[src/rtl/sw_pkg.sv]
// Shared definitions for the Smith-Waterman symbol streamer: frame codes,
// symbol encodings and the streamer FSM state type.
package sw_pkg;

  typedef enum logic [1:0] {
    RE_IDLE  = 2'b00,
    RE_QUERY = 2'b01,
    RE_DB    = 2'b10,
    RE_MARK  = 2'b11
  } sw_frame_e;

  typedef enum logic [1:0] {
    SYM_A = 2'b00,
    SYM_C = 2'b01,
    SYM_G = 2'b10,
    SYM_T = 2'b11
  } sw_sym_e;

  typedef enum logic [2:0] {
    ST_IDLE,
    ST_MARK,
    ST_SEND_Q,
    ST_SEND_D,
    ST_WAIT
  } sw_state_e;

  function automatic int max2(input int a, input int b);
    return (a > b) ? a : b;
  endfunction

endpackage

[src/rtl/sw_sym_buffer.sv]
// Write-once-per-strobe symbol store with a length count and an asynchronous
// read port; writes past DEPTH are dropped and flagged for one cycle.
module sw_sym_buffer
  import sw_pkg::*;
#(
  parameter int DEPTH = 64
) (
  input  logic                       clk_i,
  input  logic                       rst_i,
  input  logic                       clear_i,
  input  logic                       wr_en_i,
  input  logic [1:0]                 wr_data_i,
  input  logic [$clog2(DEPTH)-1:0]   rd_idx_i,
  output logic [1:0]                 rd_data_o,
  output logic [$clog2(DEPTH):0]     len_o,
  output logic                       ovf_o
);

  localparam int AW = $clog2(DEPTH);
  localparam int LW = AW + 1;
  localparam logic [LW-1:0] LEN_ONE  = LW'(1);
  localparam logic [LW-1:0] LEN_FULL = LW'(DEPTH);

  logic [1:0]    mem_q [DEPTH];
  logic [LW-1:0] wr_ptr_q, wr_ptr_d;
  logic [LW-1:0] len_q, len_d;
  logic          full;
  logic          wr_ok;

  assign full  = (wr_ptr_q == LEN_FULL);
  assign wr_ok = wr_en_i && !full && !clear_i;

  always_comb begin
    wr_ptr_d = wr_ptr_q;
    len_d    = len_q;
    if (clear_i) begin
      wr_ptr_d = '0;
      len_d    = '0;
    end else if (wr_ok) begin
      wr_ptr_d = wr_ptr_q + LEN_ONE;
      len_d    = len_q + LEN_ONE;
    end
  end

  always_ff @(posedge clk_i) begin
    if (rst_i) begin
      wr_ptr_q <= '0;
      len_q    <= '0;
    end else begin
      wr_ptr_q <= wr_ptr_d;
      len_q    <= len_d;
    end
  end

  // Storage is not reset; only entries below len_q are ever read.
  always_ff @(posedge clk_i) begin
    if (!rst_i && wr_ok) begin
      mem_q[wr_ptr_q[AW-1:0]] <= wr_data_i;
    end
  end

  assign rd_data_o = mem_q[rd_idx_i];
  assign len_o     = len_q;
  assign ovf_o     = wr_en_i && full && !clear_i;

endmodule

[src/rtl/sw_seq_streamer.sv]
// Host-side streamer: buffers query/database symbols, frames them onto the
// core's Read_en/data_readin inputs, then waits for the core's score.
module sw_seq_streamer
  import sw_pkg::*;
#(
  parameter int QMAX        = 64,
  parameter int DMAX        = 256,
  parameter int TIMEOUT_CYC = 40000
) (
  input  logic        clk,
  input  logic        rst,
  input  logic        wr_en,
  input  logic        wr_sel,
  input  logic [1:0]  wr_data,
  input  logic        clear,
  input  logic        start,
  output logic        busy,
  output logic        done,
  output logic        timeout,
  output logic        overflow,
  output logic [15:0] result,
  output logic [1:0]  Read_en,
  output logic [1:0]  data_readin,
  input  logic        valid,
  input  logic [15:0] max_result
);

  // state  | meaning
  // IDLE   | outputs idle; host may write or clear buffers; waits for start
  // MARK   | start marker on Read_en
  // SEND_Q | query symbol idx_q on the bus
  // SEND_D | database symbol idx_q on the bus
  // WAIT   | stream finished; waiting for valid or the timeout count

  localparam int QAW = $clog2(QMAX);
  localparam int QLW = QAW + 1;
  localparam int DAW = $clog2(DMAX);
  localparam int DLW = DAW + 1;
  localparam int IW  = max2(QLW, DLW);
  localparam int WCW = $clog2(TIMEOUT_CYC) + 1;

  localparam logic [IW-1:0]  IDX_ONE = IW'(1);
  localparam logic [WCW-1:0] WC_ONE  = WCW'(1);
  localparam logic [WCW-1:0] WC_LAST = WCW'(TIMEOUT_CYC - 1);

  sw_state_e      state_q, state_d;
  logic [IW-1:0]  idx_q, idx_d;
  logic [WCW-1:0] wcnt_q, wcnt_d;
  logic [1:0]     re_q, re_d;
  logic [1:0]     data_q, data_d;
  logic           busy_q, busy_d;
  logic           done_q, done_d;
  logic           timeout_q, timeout_d;
  logic           ovf_q, ovf_d;
  logic [15:0]    result_q, result_d;

  logic [QLW-1:0] q_len;
  logic [DLW-1:0] d_len;
  logic [1:0]     q_rd, d_rd;
  logic           q_ovf, d_ovf;
  logic [IW-1:0]  q_last, d_last;

  logic           in_idle;
  logic           start_go;
  logic           host_ok;
  logic           clr_en;
  logic           wr_eff;

  assign in_idle  = (state_q == ST_IDLE);
  // clear beats start; start beats a same-cycle write
  assign start_go = in_idle && start && !clear && (q_len != '0) && (d_len != '0);
  assign host_ok  = in_idle && !start_go;
  assign clr_en   = host_ok && clear;
  assign wr_eff   = host_ok && !clear && wr_en;

  assign q_last = IW'(q_len) - IDX_ONE;
  assign d_last = IW'(d_len) - IDX_ONE;

  sw_sym_buffer #(.DEPTH(QMAX)) u_qbuf (
    .clk_i     (clk),
    .rst_i     (rst),
    .clear_i   (clr_en),
    .wr_en_i   (wr_eff && !wr_sel),
    .wr_data_i (wr_data),
    .rd_idx_i  (idx_d[QAW-1:0]),
    .rd_data_o (q_rd),
    .len_o     (q_len),
    .ovf_o     (q_ovf)
  );

  sw_sym_buffer #(.DEPTH(DMAX)) u_dbuf (
    .clk_i     (clk),
    .rst_i     (rst),
    .clear_i   (clr_en),
    .wr_en_i   (wr_eff && wr_sel),
    .wr_data_i (wr_data),
    .rd_idx_i  (idx_d[DAW-1:0]),
    .rd_data_o (d_rd),
    .len_o     (d_len),
    .ovf_o     (d_ovf)
  );

  always_comb begin
    state_d   = state_q;
    idx_d     = idx_q;
    wcnt_d    = wcnt_q;
    done_d    = 1'b0;
    timeout_d = 1'b0;
    result_d  = result_q;
    ovf_d     = ovf_q;

    if (clr_en) begin
      ovf_d = 1'b0;
    end else if (q_ovf || d_ovf) begin
      ovf_d = 1'b1;
    end

    unique case (state_q)
      ST_IDLE: begin
        if (start_go) begin
          state_d = ST_MARK;
          idx_d   = '0;
        end
      end
      ST_MARK: begin
        state_d = ST_SEND_Q;
        idx_d   = '0;
      end
      ST_SEND_Q: begin
        if (idx_q == q_last) begin
          state_d = ST_SEND_D;
          idx_d   = '0;
        end else begin
          idx_d = idx_q + IDX_ONE;
        end
      end
      ST_SEND_D: begin
        if (idx_q == d_last) begin
          state_d = ST_WAIT;
          idx_d   = '0;
          wcnt_d  = '0;
        end else begin
          idx_d = idx_q + IDX_ONE;
        end
      end
      ST_WAIT: begin
        if (valid) begin
          state_d  = ST_IDLE;
          result_d = max_result;
          done_d   = 1'b1;
        end else if (wcnt_q == WC_LAST) begin
          state_d   = ST_IDLE;
          timeout_d = 1'b1;
        end else begin
          wcnt_d = wcnt_q + WC_ONE;
        end
      end
      default: begin
        state_d = ST_IDLE;
      end
    endcase
  end

  // Bus contents are decoded from the next state so they register in step with it.
  always_comb begin
    re_d   = RE_IDLE;
    data_d = SYM_A;
    busy_d = (state_d != ST_IDLE);
    unique case (state_d)
      ST_MARK: begin
        re_d = RE_MARK;
      end
      ST_SEND_Q: begin
        re_d   = RE_QUERY;
        data_d = q_rd;
      end
      ST_SEND_D: begin
        re_d   = RE_DB;
        data_d = d_rd;
      end
      default: begin
        re_d   = RE_IDLE;
        data_d = SYM_A;
      end
    endcase
  end

  always_ff @(posedge clk) begin
    if (rst) begin
      state_q   <= ST_IDLE;
      idx_q     <= '0;
      wcnt_q    <= '0;
      re_q      <= RE_IDLE;
      data_q    <= SYM_A;
      busy_q    <= 1'b0;
      done_q    <= 1'b0;
      timeout_q <= 1'b0;
      ovf_q     <= 1'b0;
      result_q  <= '0;
    end else begin
      state_q   <= state_d;
      idx_q     <= idx_d;
      wcnt_q    <= wcnt_d;
      re_q      <= re_d;
      data_q    <= data_d;
      busy_q    <= busy_d;
      done_q    <= done_d;
      timeout_q <= timeout_d;
      ovf_q     <= ovf_d;
      result_q  <= result_d;
    end
  end

  assign Read_en     = re_q;
  assign data_readin = data_q;
  assign busy        = busy_q;
  assign done        = done_q;
  assign timeout     = timeout_q;
  assign overflow    = ovf_q;
  assign result      = result_q;

endmodule

[config.mk]
export PLATFORM = ihp-sg13g2
export DESIGN_NAME = sw_seq_streamer
export DESIGN_NICKNAME = d
export VERILOG_FILES = /design/src/rtl/sw_pkg.sv /design/src/rtl/sw_sym_buffer.sv /design/src/rtl/sw_seq_streamer.sv
export SDC_FILE = /design/constraint.sdc
export NUM_CORES = 1
export LEC_CHECK = 0
export ABC_CLOCK_PERIOD_IN_PS = 4500
export BUFFER_PORTS_ARGS = -buffer_cell sg13g2_buf_2
export CAP_MARGIN = 20
export CORE_MARGIN = 20
export CORE_UTILIZATION = 50
export CTS_CLUSTER_DIAMETER = 120
export DETAILED_ROUTE_END_ITERATION = 10
export PLACE_DENSITY = 0.72
export SYNTH_ARGS = -nofsm -noshare
export SYNTH_HDL_FRONTEND = slang
export SYNTH_HIERARCHICAL = 1
export SYNTH_SLANG_ARGS = --single-unit
[constraint.sdc]
create_clock -name clk -period 4.5 [get_ports clk]
set_clock_uncertainty 0.1 [all_clocks]
set_input_delay 1.35 -clock clk [delete_from_list [all_inputs] [get_ports clk]]
set_output_delay 1.35 -clock clk [all_outputs]
set_load 0.005 [all_outputs]
Word level (Yosys, flattened, before mapping)
Memory sizes are Yosys's and may differ from the RTL's.
Cells that the tools add are included.
Cells by class
  add/subtract/negate cells: 8
  multiplexer cells: 22
  eq/ne operators: 16
  reduce and logical (&&, ||, !) cells: 40
  bitwise operators: 1
Operator list (count)
  2-to-1 mux 17 bit: 3
  case mux 9 bit (4 select lines): 1
  case mux 17 bit (2 select lines): 1
  adder 9 x 1 -> 9 bit, second input constant: 3
  2-to-1 mux 9 bit: 3
  logical AND 1 bit: 20
  == test 9 bit: 2
  adder 17 x 1 -> 17 bit, second input constant: 1
  == test 17 x 16 -> 1 bit, second input constant: 1
  2-to-1 mux 3 bit: 5
  case mux 3 bit (5 select lines): 1
  adder 7 x 1 -> 7 bit, second input constant: 2
  == test 3 x 2 -> 1 bit, second input constant: 4
  == test 9 bit, second input constant: 1
  nonzero test 9 bit: 1
  subtractor 9 x 1 -> 9 bit, second input constant: 1
  subtractor 7 x 1 -> 8 bit, second input constant: 1
  == test 7 bit, second input constant: 1
  zero test 1 bit: 7
  nonzero test 7 bit: 1
  == test 3 x 1 -> 1 bit, second input constant: 2
  2-to-1 mux 1 bit: 6
  != test 2 bit, second input constant: 3
  case mux 2 bit (3 select lines): 1
  13 further kinds: 15
Word-level totals
  memories: 2
  memory bits (writable): 640
  register bits after elaboration: 85
  output and inout bits: 24
  bits of input ports: 25
Memories
  u_dbuf.mem_q: words 256, bits a word 2, read ports 1, clocked after Yosys merged registers in 0, write ports 1, RTL line sw_sym_buffer.sv:24  | logic [1:0] mem_q [DEPTH];
  u_qbuf.mem_q: words 64, bits a word 2, read ports 1, clocked after Yosys merged registers in 0, write ports 1, RTL line sw_sym_buffer.sv:24

Longest topological paths before layout
Gate-level depths: netlist of run 1.
  word-level depth: 15
  gate-level depth with buffers: 23
  gate-level depth less buffers: 17

Cells and area by module
The synthesis of run 1 kept the hierarchy.
By module, submodules not included
  sw_sym_buffer (u_dbuf): area an instance 47879.3 um^2, sequential area each 25964.1 um^2, times used 1, cells each 1939
  sw_sym_buffer (u_qbuf): area an instance 12765.7 um^2, sequential area each 6956.4 um^2, times used 1, cells each 536
  sw_seq_streamer: area an instance 5702.6 um^2, sequential area each 2596.4 um^2, times used 1, cells each 389

Worst setup path before layout of run 1
OpenSTA, ideal clock, no wires.
  kind: input-to-reg
  start point: input port clear
  end point: register data_q[1] (netlist: data_readin[1])
  cell stages on the path: 17
  library setup time: 0.123 ns
  path slack: 0.973 ns
  buffers on the path: 4
  required time: 4.277 ns
  arrival: 3.304 ns
  cell sequence: nor4_1 -> nand4_1 -> a21o_1 -> buf_1 -> nand2_1 -> nand2_1 -> buf_2 -> buf_4 -> buf_2 -> mux4_1 -> a22oi_1 -> a21oi_1 -> nor4_1 -> nor2b_1 -> or4_1 -> o21ai_1 -> o21ai_1
Between the ends
  longest elaborated chain between the ends: 8
Ends and longest elaborated chain
  from (decl): RTL line sw_seq_streamer.sv:15  | input logic clear,
  zero test 1 bit: RTL line sw_seq_streamer.sv:71  | assign start_go = in_idle && start && !clear && (q_len != '0) && (d_len != '0);
  logical AND 1 bit (3 in series): RTL line sw_seq_streamer.sv:71
  2-to-1 mux 9 bit: RTL line sw_seq_streamer.sv:120  | if (start_go) begin
  case mux 9 bit (4 select lines): RTL line sw_seq_streamer.sv:118  | unique case (state_q)
  net idx_d[2]: RTL line sw_seq_streamer.sv:47  | logic [IW-1:0] idx_q, idx_d;
  memory read (256 x 2 bit)
  net d_rd[1]: RTL line sw_seq_streamer.sv:59  | logic [1:0] q_rd, d_rd;
  case mux 2 bit (2 select lines): RTL line sw_seq_streamer.sv:169  | unique case (state_d)
  to (signal assigned): RTL line sw_seq_streamer.sv:205  | data_q <= data_d;
  to (decl): RTL line sw_seq_streamer.sv:50  | logic [1:0] data_q, data_d;
The timed path passes the listed nets, and every way through them passes these cells. The select of a mux whose other input is x is not followed.
A chain may end at the register's enable or synchronous reset.

Final worst setup path of run 1
Same ends and word-level chain as after synthesis.

==> tab_implementation.tex, run 1 <==
\begin{tabular}{lr}
\hline
Metric & Value \\
\hline
\multicolumn{2}{l}{\textbf{Run status}} \\
Result of the run & finished, violations left \\
Violated checks & fanout limit \\
\multicolumn{2}{l}{\textbf{Synth}} \\
Number of distinct library cells after synthesis & 39 \\
Fraction of synthesized cell area taken by the top area cell type & 53.5\% \\
Post-Syn Instances & 2864 \\
Most repeated cell in the gate-level netlist after synthesis & sg13g2\_dfrbpq\_1 \\
Syn Std Cell Area & 0.0663 sq mm \\
Share of the yosys chip area belonging to registers & 53.5\% \\
Flip-flop and latch count after synthesis & 725 \\
Post-synthesis cell type with the largest combined area & sg13g2\_dfrbpq\_1 \\
Commonest cells post-synth & 725 x sg13g2\_dfrbpq\_1, 662 x sg13g2\_mux2\_1, 240 x sg13g2\_nor2\_1 \\
Mean post-synth cell area & 23.2 sq um \\
Number of warnings printed during yosys synthesis & 5 \\
Cell types with the largest area share after synthesis & sg13g2\_dfrbpq\_1 54\%, sg13g2\_mux2\_1 18\%, sg13g2\_mux4\_1 9.0\% \\
Synth Flop Type & sg13g2\_dfrbpq\_1 \\
\multicolumn{2}{l}{\textbf{STA}} \\
Final TNS setup & 0 ns \\
Worst slack on hold paths & 0.196 ns \\
Slew Limit Headroom & 69.7\% \\
Final count of hold timing violations & 0 \\
Final worst setup slack & 0.540 ns \\
Number of setup violations in the final report & 0 \\
Maximum clock rate & 0.253 GHz \\
Part of the cycle the worst path needs & 88.0\% \\
Final worst path period need & 3.96 ns \\
Slew Limit Fails & 0 \\
Unrepaired setup endpoints after global routing & no \\
Max-fanout violation count & 1 \\
Worst-Margin Slew & 0.760 ns \\
\multicolumn{2}{l}{\textbf{Clocking}} \\
Total clock buffers created by CTS & 108 \\
Sink count of the clock tree & 725 \\
Total of cells resized after clock tree synthesis & 0 \\
Clk pin slew, worst setup/hold paths & 0.02 ns \\
Hold Buf Count CTS & 0 \\
Setup repair bufs after CTS & 0 \\
H-Tree Level Count & 4 \\
Clk buf depth & 3 \\
Clock insertion delay at the later pin of the skew report & 0.35 ns \\
Clock tree root driver cell & sg13g2\_buf\_16 \\
CTS tree & done \\
\multicolumn{2}{l}{\textbf{Worst hold path}} \\
Class of the tightest hold or removal check & reg2reg \\
\multicolumn{2}{l}{\textbf{Global route}} \\
Overall global routing resource usage & 9.65\% \\
Wire length of the first global-routing pass & 185 mm \\
Maximum number of pins on one net before global-route repair & 17 \\
Final global-route overflow total & 0 \\
Initial antenna violation count & 0 \\
Number of global-route vias before repair & 24700 \\
\multicolumn{2}{l}{\textbf{Drt}} \\
First drt pass iteration count & 5 \\
Wl on Metal2 & 61.5 mm \\
Sum of Metal4 wire segment lengths after detailed routing & 2.95 mm \\
Number of nets with antenna violations after routing & 0 \\
Count of vias placed by the detailed router & 23000 \\
Amount of wire on Metal3 after detailed routing & 57.6 mm \\
Number of vias per cell & 6.03 \\
Drt first-iter violations & 1128 \\
Final WL & 122 mm \\
DRC viols & 0 \\
Top sig layer & Metal5 \\
Detailed-route wire length per cell & 32.1 um \\
\multicolumn{2}{l}{\textbf{Placed design}} \\
Post-placement setup slack & 0.250 ns \\
Half-perimeter wire length after placement & 92.7 mm \\
Final weighted congestion of routability-driven global placement & 0.550 \\
Placement Cell Area & 0.0715 sq mm \\
Number of I/O port buffers & 48 \\
\multicolumn{2}{l}{\textbf{Floorplan}} \\
Starting utilization of the core area & 50.8\% \\
Vertical die dimension & 404 um \\
DIE AREA & 0.163 sq mm \\
Core footprint & 0.131 sq mm \\
Number of placement rows & 95 \\
Die Wd & 404 um \\
Well tap count & 0 \\
Boundary pin count & 49 \\
\multicolumn{2}{l}{\textbf{Critical path}} \\
Critical path class & in2reg \\
Nature of the critical path endpoint & flop \\
Longest individual stage delay on the worst path & 0.41 ns \\
Critical Path Slowest Stage Cell & sg13g2\_nand2\_1 \\
Most repeated library cell on the critical path & sg13g2\_o21ai\_1 \\
Crit path DAT & 4.07 ns \\
Series of cell instances along the critical path & buf\_2 > nor4\_1 > nand4\_1 > a21o\_1 > nand2\_1 > nand2\_1 > buf\_4 > nor2b\_1 > a221oi\_1 > a21oi\_1 > o21ai\_1 > and3\_1 > a21oi\_1 > or4\_1 > o21ai\_1 > o21ai\_1 \\
Largest driver fanout on the critical path & 8 \\
Startpoint type of the worst setup path & input port \\
Buffering stage count on the worst path with inverters included & 2 \\
CP Data Required Time & 4.61 ns \\
Worst path top cell family by delay & simple AND/OR/NAND/NOR gates \\
\multicolumn{2}{l}{\textbf{Pwr}} \\
Power Internal & 12400 uW \\
Leakage power & 3.83 uW \\
Net switching share of the total power & 14.4\% \\
Clock network power share & 38.3\% \\
Net Sw Power & 2090 uW \\
Fraction of power consumed by combinational cells & 1.5\% \\
Power density over cell area & 190 mW/mm\^{}2 \\
Worst ir drop on vdd & 0.00432 V \\
Sequential power share & 60.2\% \\
\multicolumn{2}{l}{\textbf{Finish}} \\
Fin nets & 3829 \\
Post-route design area & 0.0766 sq mm \\
Final core utilization & 58.7\% \\
Fillers & 6401 \\
Combined flip-flop and latch cell area & 0.0355 sq mm \\
Area of the multi-input gates & 0.0276 sq mm \\
N\_diodes & 0 \\
Share of layout cells above drive strength 1 & 9.48\% \\
Area growth syn-to-layout & 15.5\% \\
\multicolumn{2}{l}{\textbf{Flow run}} \\
Max-cap viol count & 0 \\
\hline
\end{tabular}
[worst reg2reg max path, stage delays in order, from the launching register on]
cell and delay [ns]:
sg13g2_dfrbpq_1 0.25, sg13g2_nor4_2 0.31, sg13g2_nand2_1 0.15, sg13g2_mux2_1 0.16, sg13g2_nand3_1 0.08, sg13g2_and3_1 0.12
sg13g2_o21ai_1 0.21, sg13g2_nor2_1 0.09, sg13g2_nor2_1 0.45, sg13g2_buf_1 0.27, sg13g2_buf_1 0.28, sg13g2_buf_1 0.26
sg13g2_mux4_1 0.21, sg13g2_mux4_1 0.21, sg13g2_nor3_1 0.09, sg13g2_nand2b_1 0.10, sg13g2_a221oi_1 0.05, sg13g2_inv_1 0.13
sg13g2_o21ai_1 0.09
[per-stage QoR]
| step | std cells | power, uW |
|---|---|---|
| floorplan | 3586 | 8970 |
| global placement | 3694 | 9030 |
| detailed placement | 3694 | 9030 |
| CTS | 3809 | 14600 |
| global route | 3809 | 14800 |
| finish | 3809 | 14500 |
[registers in the layout (all words and copies together) (netlist names), 2 cells and up]
register,flops
u_dbuf/mem_q,512
result,16
u_qbuf/wr_ptr_q,7
u_dbuf/wr_ptr_q,9
state_q,3
wcnt_q,17
u_qbuf/mem_q,128
Read_en,2
idx_q,9
data_readin,2
u_dbuf/len_o,9
u_qbuf/len_o,7
[per-layer routing]
layer	global-route usage [%]	vias to the layer above
Metal2	22.2	10500
Metal5	0.0454	-
Metal3	16.6	385
Metal4	0.260	19
Metal1	-	12100
[cell usage in the layout, fill, tap and decap left out, types with 2 or more instances in the layout]
master | netlist | routed
sg13g2_nand3_1 | 39 | 39
sg13g2_nand2_1 | 140 | 140
sg13g2_buf_2 | 35 | 77
sg13g2_nor4_1 | 14 | 14
sg13g2_mux2_1 | 662 | 662
sg13g2_nor2b_1 | 39 | 39
sg13g2_and4_2 | 4 | 4
sg13g2_buf_1 | 143 | 269
sg13g2_nand2_2 | 4 | 4
sg13g2_buf_4 | 40 | 15
sg13g2_tiehi | 3 | 725
sg13g2_or2_1 | 9 | 9
sg13g2_inv_1 | 38 | 39
sg13g2_buf_8 | 28 | 2
sg13g2_a21oi_1 | 78 | 78
sg13g2_a221oi_1 | 15 | 15
sg13g2_or3_1 | 18 | 18
sg13g2_and4_1 | 4 | 4
sg13g2_xnor2_1 | 21 | 21
sg13g2_nor2_1 | 240 | 240
sg13g2_nand4_1 | 28 | 28
sg13g2_or4_1 | 3 | 3
sg13g2_o21ai_1 | 56 | 56
sg13g2_nand3b_1 | 4 | 4
sg13g2_and3_1 | 8 | 8
sg13g2_a21o_1 | 5 | 5
sg13g2_nor2_2 | 132 | 132
sg13g2_buf_16 | 9 | 113
sg13g2_dfrbpq_1 | 725 | 725
sg13g2_xor2_1 | 20 | 20
sg13g2_a22oi_1 | 37 | 37
sg13g2_mux4_1 | 157 | 157
sg13g2_nor3_2 | 6 | 6
sg13g2_nor3_1 | 26 | 26
sg13g2_and2_1 | 32 | 32
sg13g2_nand2b_1 | 35 | 35
sg13g2_nor4_2 | 5 | 5
[logic make-up after synthesis]
group	count (synthesis)	share of synthesized area, %
compound gates	191	2.86
xor+xnor	41	0.897
buf+inv	293	4.84
flops	725	53.5
mux	819	27.1
other cells	3	0.0328
simple gates	792	10.7
[power by group through the flow]
stage | registers [uW] | clock network (uW) | logic [uW]
after floorplan | 8820 | 0 | 147
after global placement | 8820 | 0 | 208
after detailed placement | 8820 | 0 | 210
after CTS | 8750 | 5600 | 210
after global routing | 8740 | 5810 | 251
final | 8750 | 5560 | 220
[cell type report]
cell class | instances | area share [%]
clock buffers | 113 | 6.69
clock inverters | 2 | 0.0166
inverters | 38 | 0.270
multi-input cells | 1843 | 36.0
flip-flops and latches | 725 | 46.3
tie cells | 725 | 6.87
repair buffers | 363 | 3.80
[final timing paths]
kind / end / slack [ns] / startpoint / depth (start not counted)
worst min-delay path: result[8] / 0.20 / result[8] / 2
worst max register to register: data_readin[0] / 0.78 / u_qbuf/len_o[1] / 18
worst max-delay path: data_readin[1] / 0.54 / clear / 16
worst min register to register: result[8] / 0.20 / result[8] / 2
Note: power is estimated with default switching activity, not from simulation.
==> run 2, diff against run 1 <==
--- a/config.mk
+++ b/config.mk
@@ -6,14 +6,13 @@
 export NUM_CORES = 1
 export LEC_CHECK = 0
 export ABC_CLOCK_PERIOD_IN_PS = 4500
-export BUFFER_PORTS_ARGS = -buffer_cell sg13g2_buf_2
 export CAP_MARGIN = 20
 export CORE_MARGIN = 20
 export CORE_UTILIZATION = 50
 export CTS_CLUSTER_DIAMETER = 120
 export DETAILED_ROUTE_END_ITERATION = 10
+export DONT_BUFFER_PORTS = 1
 export PLACE_DENSITY = 0.72
 export SYNTH_ARGS = -nofsm -noshare
 export SYNTH_HDL_FRONTEND = slang
-export SYNTH_HIERARCHICAL = 1
 export SYNTH_SLANG_ARGS = --single-unit
==> run 2 against run 1 <==
The flow still finishes with violations (fanout limit). Area after synthesis grew 4.4%. Clock power grew 0.7%. Die area grew 4.0%. Sequential power is essentially flat. Sequential share of layout area shrank 1.0 points. Count of clock-buffer cells in the layout grew 1. Via count grew 16%. Routed wire length grew 17%. Highest routed layer unchanged.
==> tab_implementation.tex, run 2 <==
\begin{tabular}{lr}
\hline
Metric & Value \\
\hline
\multicolumn{2}{l}{\textbf{STA}} \\
Part of the cycle the worst path needs & 90.2\% (+2.2 points) \\
Final worst setup slack & 0.443 ns (-0.0972 ns) \\
Slew Limit Fails & 0 (unchanged) \\
Unrepaired setup endpoints after global routing & no \\
Worst-Margin Slew & 0.995 ns (+0.235 ns) \\
Max-fanout violation count & 1 (unchanged) \\
Worst slack on hold paths & 0.187 ns (-0.00886 ns) \\
Slew Limit Headroom & 60.3\% (-9.4 points) \\
Maximum clock rate & 0.246 GHz (-2.4\%) \\
Final TNS setup & 0 ns (unchanged) \\
Final count of hold timing violations & 0 (unchanged) \\
Final worst path period need & 4.06 ns (+0.0972 ns) \\
Number of setup violations in the final report & 0 (unchanged) \\
\multicolumn{2}{l}{\textbf{Worst hold path}} \\
Class of the tightest hold or removal check & reg2reg \\
Startpoint of the most critical hold path & wcnt\_q[5] \\
\multicolumn{2}{l}{\textbf{Finish}} \\
Share of layout cells above drive strength 1 & 4.12\% (-5.4 points) \\
N\_diodes & 0 (unchanged) \\
Area of the multi-input gates & 0.0300 sq mm (+8.6\%) \\
Top library cells by usage in the layout, fill and taps aside & 725 x sg13g2\_dfrbpq\_1, 725 x sg13g2\_tiehi, 709 x sg13g2\_mux2\_1 \\
Area growth syn-to-layout & 13.2\% \\
Fillers & 6829 (+6.7\%) \\
Filler-free cell count of the finished design & 4128 (+8.4\%) \\
Fin nets & 4149 (+8.4\%) \\
Combined flip-flop and latch cell area & 0.0355 sq mm (unchanged) \\
Final core utilization & 57.5\% (-1.2 points) \\
Flip-flop count of the largest register, all copies and words added & 512 (unchanged) \\
\multicolumn{2}{l}{\textbf{Pwr}} \\
Worst ir drop on vdd & 0.00260 V (-40\%) \\
Clock network power share & 38.6\% (+0.3 points) \\
Fraction of power consumed by combinational cells & 0.9\% (-0.6 points) \\
Leakage power & 4.10 uW (+7.1\%) \\
Sequential power share & 60.4\% (+0.2 points) \\
Power density over cell area & 185 mW/mm\^{}2 (-2.6\%) \\
Power Internal & 12400 uW (about the same) \\
Net Sw Power & 2040 uW (-2.2\%) \\
Net switching share of the total power & 14.1\% (-0.27 points) \\
\multicolumn{2}{l}{\textbf{Clocking}} \\
Clock tree root driver cell & sg13g2\_buf\_16 \\
Hold Buf Count CTS & 0 (unchanged) \\
Clock insertion delay at the later pin of the skew report & 0.35 ns (about the same) \\
Setup repair bufs after CTS & 0 (unchanged) \\
Total of cells resized after clock tree synthesis & 0 (unchanged) \\
CTS tree & done \\
Sink count of the clock tree & 725 (unchanged) \\
Clk buf depth & 3 (unchanged) \\
Total clock buffers created by CTS & 108 (unchanged) \\
Clk pin slew, worst setup/hold paths & 0.03 ns (about the same) \\
H-Tree Level Count & 4 (unchanged) \\
\multicolumn{2}{l}{\textbf{Drt}} \\
Number of nets with antenna violations after routing & 0 (unchanged) \\
Number of vias per cell & 6.44 (+6.7\%) \\
Detailed-route wire length per cell & 34.8 um (+8.4\%) \\
Amount of wire on Metal3 after detailed routing & 67.3 mm (+17\%) \\
Wl on Metal2 & 68.7 mm (+12\%) \\
Sum of Metal4 wire segment lengths after detailed routing & 6.89 mm (+130\%) \\
Drt first-iter violations & 1691 (+50\%) \\
Final WL & 144 mm (+17\%) \\
First drt pass iteration count & 5 (unchanged) \\
DRC viols & 0 (unchanged) \\
Count of vias placed by the detailed router & 26600 (+16\%) \\
\multicolumn{2}{l}{\textbf{Critical path}} \\
Series of cell instances along the critical path & nor2b\_1 > nand4\_1 > buf\_1 > nand2\_1 > nor2\_1 > a221oi\_1 > nand2\_2 > buf\_1 > buf\_1 > mux2\_1 > a22oi\_1 > nand4\_1 > and4\_1 > o21ai\_1 > nand3\_1 \\
Nature of the critical path endpoint & flop \\
Longest individual stage delay on the worst path & 0.37 ns (-0.04 ns) \\
Origin of the critical flop-to-flop path & u\_dbuf.len\_o[0] \\
Most repeated library cell on the critical path & sg13g2\_buf\_1 \\
Startpoint type of the worst setup path & input port \\
Crit path DAT & 4.18 ns (+0.11 ns) \\
Critical path class & in2reg \\
Largest driver fanout on the critical path & 8 (unchanged) \\
Critical Path Slowest Stage Cell & sg13g2\_nand2\_2 \\
Worst setup path startpoint & clear \\
CP Data Required Time & 4.62 ns (about the same) \\
\multicolumn{2}{l}{\textbf{Synth}} \\
Number of distinct library cells after synthesis & 37 (-5.1\%) \\
Fraction of synthesized cell area taken by the top area cell type & 51.3\% (-2.3 points) \\
Commonest cells post-synth & 725 x sg13g2\_dfrbpq\_1, 709 x sg13g2\_mux2\_1, 449 x sg13g2\_nand2\_1 \\
Mean post-synth cell area & 20.5 sq um (-11\%) \\
Syn Std Cell Area & 0.0693 sq mm (+4.4\%) \\
Share of the yosys chip area belonging to registers & 51.3\% (-2.3 points) \\
Post-Syn Instances & 3374 (+18\%) \\
Post-synthesis cell type with the largest combined area & sg13g2\_dfrbpq\_1 \\
Number of warnings printed during yosys synthesis & 1 (-4) \\
Flip-flop and latch count after synthesis & 725 (unchanged) \\
Synth Flop Type & sg13g2\_dfrbpq\_1 \\
Most repeated cell in the gate-level netlist after synthesis & sg13g2\_dfrbpq\_1 \\
Cell types with the largest area share after synthesis & sg13g2\_dfrbpq\_1 51\%, sg13g2\_mux2\_1 19\%, sg13g2\_mux4\_1 6.1\% \\
\multicolumn{2}{l}{\textbf{Placed design}} \\
Final weighted congestion of routability-driven global placement & 0.501 (-8.9\%) \\
Number of instances in the placed design & 4014 (+8.7\%) \\
Number of I/O port buffers & 0 (-100\%) \\
Half-perimeter wire length after placement & 105 mm (+13\%) \\
Post-placement setup slack & 0.194 ns (-0.0558 ns) \\
\multicolumn{2}{l}{\textbf{Run status}} \\
Violated checks & fanout limit \\
Result of the run & finished, violations left \\
\multicolumn{2}{l}{\textbf{Floorplan}} \\
Core footprint & 0.136 sq mm (+4.4\%) \\
Die Wd & 412 um (+2.0\%) \\
Vertical die dimension & 412 um (+2.0\%) \\
Starting utilization of the core area & 50.8\% (about the same) \\
Boundary pin count & 49 (unchanged) \\
DIE AREA & 0.170 sq mm (+4.0\%) \\
Number of placement rows & 97 (+2.1\%) \\
Well tap count & 0 (unchanged) \\
\multicolumn{2}{l}{\textbf{Global route}} \\
Wire length of the first global-routing pass & 213 mm (+15\%) \\
Final global-route overflow total & 0 (unchanged) \\
Maximum number of pins on one net before global-route repair & 321 (+304) \\
Overall global routing resource usage & 10.8\% (+1.2 points) \\
Number of global-route vias before repair & 27300 (+11\%) \\
Initial antenna violation count & 0 (unchanged) \\
\multicolumn{2}{l}{\textbf{Flow run}} \\
Max-cap viol count & 0 (unchanged) \\
\hline
\end{tabular}
[run 2: cell types whose count changed after synthesis, moves of 28 or more]
cell | previous run | this run
sg13g2_mux2_1 | 662 | 709
sg13g2_buf_2 | 35 | 76
sg13g2_nand2_1 | 140 | 449
sg13g2_nor3_1 | 26 | 60
sg13g2_nor2_2 | 132 | 2
sg13g2_nand3_1 | 39 | 67
sg13g2_a221oi_1 | 15 | 73
sg13g2_buf_1 | 143 | 216
sg13g2_a22oi_1 | 37 | 69
sg13g2_mux4_1 | 157 | 110
[run 2: logic make-up (layout without fill, tap and decap cells)]
| logic type | count (synthesis) | in the layout | synth area share [%] |
|---|---|---|---|
| flops | 725 | 725 | 51.3 |
| buf+inv | 418 | 448 | 5.45 |
| mux | 819 | 819 | 24.6 |
| xor+xnor | 61 | 61 | 1.28 |
| simple gates | 1041 | 1041 | 12.4 |
| compound gates | 309 | 309 | 4.92 |
| other cells | 1 | 725 | 0.0105 |
[run 2: area by class of cell]
type                       instances  share of cell area, %
inverter                          60                  0.417
sequential                       725                   45.3
multi-input combinational       2230                   38.2
clock buffer                     114                   6.57
tie                              725                   6.71
timing repair buffer             274                   2.77
[run 2: worst paths after layout]
check / to / slack, ns / cells after the start
worst min-delay path: wcnt_q[5] / 0.19 / 2
worst max-delay path: data_readin[1] / 0.44 / 15
worst max register to register: data_readin[1] / 0.67 / 17
worst min register to register: wcnt_q[5] / 0.19 / 2
[run 2: power groups by stage]
stage,combinational (uW),clock (uW),sequential [uW]
3_5_place_dp,120,0,8820
5_1_grt,152,5840,8750
4_1_cts,121,5610,8750
3_3_place_gp,120,0,8820
6_report,132,5600,8750
2_1_floorplan,146,0,8820
[run 2: critical path: cells and delay by family]
kind            cells  cell delay, ns
buf+inv             3            0.71
simple gates        8            1.46
mux                 1            0.17
compound gates      3            0.47
[run 2: layer usage]
layer   share of wire (%)  global-route usage (%)  up-vias
Metal2                 48                    24.8    12300
Metal1                  -                       -    13300
Metal3                 47                    18.4      881
Metal4                4.8                   0.558       58
Metal5               0.60                   0.131        -
[run 2: metrics by stage]
stage	instance area, sq um	power (uW)
3_3_place_gp	73200	8940
3_5_place_dp	73200	8940
2_1_floorplan	74500	8970
6_report	78400	14500
5_1_grt	78400	14700
4_1_cts	78400	14500
==> run 3, diff against run 2 <==
--- a/config.mk
+++ b/config.mk
@@ -12,7 +12,7 @@
 export CTS_CLUSTER_DIAMETER = 120
 export DETAILED_ROUTE_END_ITERATION = 10
 export DONT_BUFFER_PORTS = 1
-export PLACE_DENSITY = 0.72
+export PLACE_DENSITY_LB_ADDON = 0.1
 export SYNTH_ARGS = -nofsm -noshare
 export SYNTH_HDL_FRONTEND = slang
 export SYNTH_SLANG_ARGS = --single-unit
==> run 3 against run 2 <==
Non-clock buffer count shrank 1. Count of clock-buffer cells in the layout shrank 1. Critical path type unchanged. Utilization is essentially flat. The flow still finishes with violations (fanout limit). First-iteration DRC count shrank 13%. Clock power is essentially flat. Die area is the same. Maximum frequency shrank 3.4%.
==> tab_implementation.tex, run 3 (synthesized netlist as in run 2, its figures left out) <==
\begin{tabular}{lr}
\hline
Metric & Value \\
\hline
\multicolumn{2}{l}{\textbf{Drt}} \\
Detailed-route wire length per cell & 35.2 um (+1.2\%) \\
DRC viols & 0 (unchanged) \\
Number of nets with antenna violations after routing & 0 (unchanged) \\
Final WL & 146 mm (+1.2\%) \\
First drt pass iteration count & 5 (unchanged) \\
Drt first-iter violations & 1473 (-13\%) \\
Number of vias per cell & 6.31 (-2.0\%) \\
Count of vias placed by the detailed router & 26100 (-2.0\%) \\
\multicolumn{2}{l}{\textbf{Global route}} \\
Number of global-route vias before repair & 27200 (-0.36\%) \\
Final global-route overflow total & 0 (unchanged) \\
Initial antenna violation count & 0 (unchanged) \\
Wire length of the first global-routing pass & 213 mm (+0.34\%) \\
Maximum number of pins on one net before global-route repair & 321 (unchanged) \\
Overall global routing resource usage & 11.0\% (+0.15 points) \\
\multicolumn{2}{l}{\textbf{Critical path}} \\
Crit path DAT & 4.32 ns (+0.14 ns) \\
Startpoint type of the worst setup path & input port \\
Reg-to-Reg End & data\_readin[0] \\
Origin of the critical flop-to-flop path & u\_dbuf.len\_o[0] \\
Largest driver fanout on the critical path & 8 (unchanged) \\
Critical Path Slowest Stage Cell & sg13g2\_nand4\_1 \\
Reg2reg path depth & 18 (+1) \\
R2R setup slack & 0.54 ns (-0.13 ns) \\
CP Data Required Time & 4.63 ns (about the same) \\
Critical path class & in2reg \\
Nature of the critical path endpoint & flop \\
Buffering stage count on the worst path with inverters included & 3 (unchanged) \\
Worst path top cell family by delay & simple AND/OR/NAND/NOR gates \\
Series of cell instances along the critical path & nor2b\_1 > nand4\_1 > nand2\_1 > nor2\_1 > a221oi\_1 > nand2\_2 > buf\_1 > buf\_1 > buf\_1 > mux2\_1 > mux4\_1 > nor2\_1 > nor2\_1 > a22oi\_1 > o21ai\_1 \\
Count of cell instances traversed by the critical path & 15 (unchanged) \\
Longest individual stage delay on the worst path & 0.44 ns (+0.07 ns) \\
\multicolumn{2}{l}{\textbf{STA}} \\
Final worst setup slack & 0.302 ns (-0.141 ns) \\
Worst slack on hold paths & 0.190 ns (+0.00261 ns) \\
Unrepaired setup endpoints after global routing & no \\
Final count of hold timing violations & 0 (unchanged) \\
Slew Limit Headroom & 60.7\% (+0.42 points) \\
Number of setup violations in the final report & 0 (unchanged) \\
Part of the cycle the worst path needs & 93.3\% (+3.1 points) \\
Max-fanout violation count & 1 (unchanged) \\
Final TNS setup & 0 ns (unchanged) \\
Worst-Margin Slew & 0.985 ns (-0.0105 ns) \\
Final worst path period need & 4.20 ns (+0.141 ns) \\
Maximum clock rate & 0.238 GHz (-3.4\%) \\
Slew Limit Fails & 0 (unchanged) \\
\multicolumn{2}{l}{\textbf{Clocking}} \\
Clk buf depth & 3 (unchanged) \\
CTS tree & done \\
Total of cells resized after clock tree synthesis & 0 (unchanged) \\
Setup repair bufs after CTS & 0 (unchanged) \\
Clock insertion delay at the later pin of the skew report & 0.35 ns (about the same) \\
Total clock buffers created by CTS & 109 (+0.93\%) \\
Sink count of the clock tree & 725 (unchanged) \\
Clk pin slew, worst setup/hold paths & 0.03 ns (about the same) \\
Hold Buf Count CTS & 0 (unchanged) \\
H-Tree Level Count & 4 (unchanged) \\
Clock tree root driver cell & sg13g2\_buf\_16 \\
\multicolumn{2}{l}{\textbf{Placed design}} \\
Post-placement setup slack & -0.0298 ns (-0.224 ns) \\
Final weighted congestion of routability-driven global placement & 0.506 (+1.0\%) \\
Half-perimeter wire length after placement & 105 mm (+0.67\%) \\
Number of I/O port buffers & 0 (unchanged) \\
\multicolumn{2}{l}{\textbf{Finish}} \\
N\_diodes & 0 (unchanged) \\
Final core utilization & 57.5\% (about the same) \\
Area growth syn-to-layout & 13.1\% (about the same) \\
Share of layout cells above drive strength 1 & 4.12\% (about the same) \\
Top library cells by usage in the layout, fill and taps aside & 725 x sg13g2\_dfrbpq\_1, 725 x sg13g2\_tiehi, 709 x sg13g2\_mux2\_1 \\
Fin nets & 4149 (unchanged) \\
Flip-flop count of the largest register, all copies and words added & 512 (unchanged) \\
\multicolumn{2}{l}{\textbf{Pwr}} \\
Leakage power & 4.07 uW (-0.75\%) \\
Worst ir drop on vdd & 0.00445 V (+71\%) \\
Power density over cell area & 185 mW/mm\^{}2 (about the same) \\
\multicolumn{2}{l}{\textbf{Floorplan}} \\
Vertical die dimension & 412 um (unchanged) \\
Number of placement rows & 97 (unchanged) \\
Core footprint & 0.136 sq mm (unchanged) \\
Die Wd & 412 um (unchanged) \\
Boundary pin count & 49 (unchanged) \\
Starting utilization of the core area & 50.8\% (unchanged) \\
Well tap count & 0 (unchanged) \\
DIE AREA & 0.170 sq mm (unchanged) \\
\multicolumn{2}{l}{\textbf{Worst hold path}} \\
Number of cells traversed by the worst hold path & 2 (unchanged) \\
Sink of the worst hold path & wcnt\_q[5] \\
Startpoint of the most critical hold path & wcnt\_q[5] \\
Class of the tightest hold or removal check & reg2reg \\
\multicolumn{2}{l}{\textbf{Run status}} \\
Violated checks & fanout limit \\
Result of the run & finished, violations left \\
\multicolumn{2}{l}{\textbf{Flow run}} \\
Max-cap viol count & 0 (unchanged) \\
\hline
\end{tabular}
## run 3: through the flow
stage | power [uW] | cell area, sq um | std cells
global placement | 8940 | 73200 | 4013
detailed placement | 8940 | 73200 | 4013
finish | 14500 | 78400 | 4130
floorplan | 8970 | 74500 | 4098
CTS | 14500 | 78400 | 4130
global route | 14800 | 78400 | 4130
## run 3: worst max path at each step
stage	startpoint	endpoint	slack [ns]
after floorplan	clear	data_readin[0]	1.18
after global placement	clear	data_readin[0]	0.04
after detailed placement	clear	data_readin[0]	-0.03
after CTS	clear	data_readin[0]	0.39
after global routing	clear	data_readin[0]	0.08
final	clear	data_readin[0]	0.30
## run 3: layer usage
metal | wire (um) | up-vias | track usage (%) | share of wire [%]
Metal5 | 406 | - | 0.0298 | 0.28
Metal4 | 5840 | 31 | 0.578 | 4.0
Metal3 | 71800 | 707 | 19.9 | 49
Metal2 | 67400 | 12000 | 23.8 | 46
Metal1 | - | 13300 | - | -
## run 3: tightest hold or removal path: stages (launching register included)
cell	delay, ns
sg13g2_dfrbpq_1	0.18
sg13g2_a21oi_1	0.04
sg13g2_nor3_1	0.04
## run 3: final cells by class
type	instances	area [sq um]
tie cells	725	5260
clock inverters	4	34.5
clock buffers	113	5130
inverters	60	327
fillers	6959	58000
repair buffers	273	2140
multi-input cells	2230	30000
flip-flops and latches	725	35500
## run 3: report_power, final
part           internal (uW)  switching, uW  total, uW
Combinational           27.4            102        130
Clock                   3650           1940       5590
Sequential              8750           4.53       8750
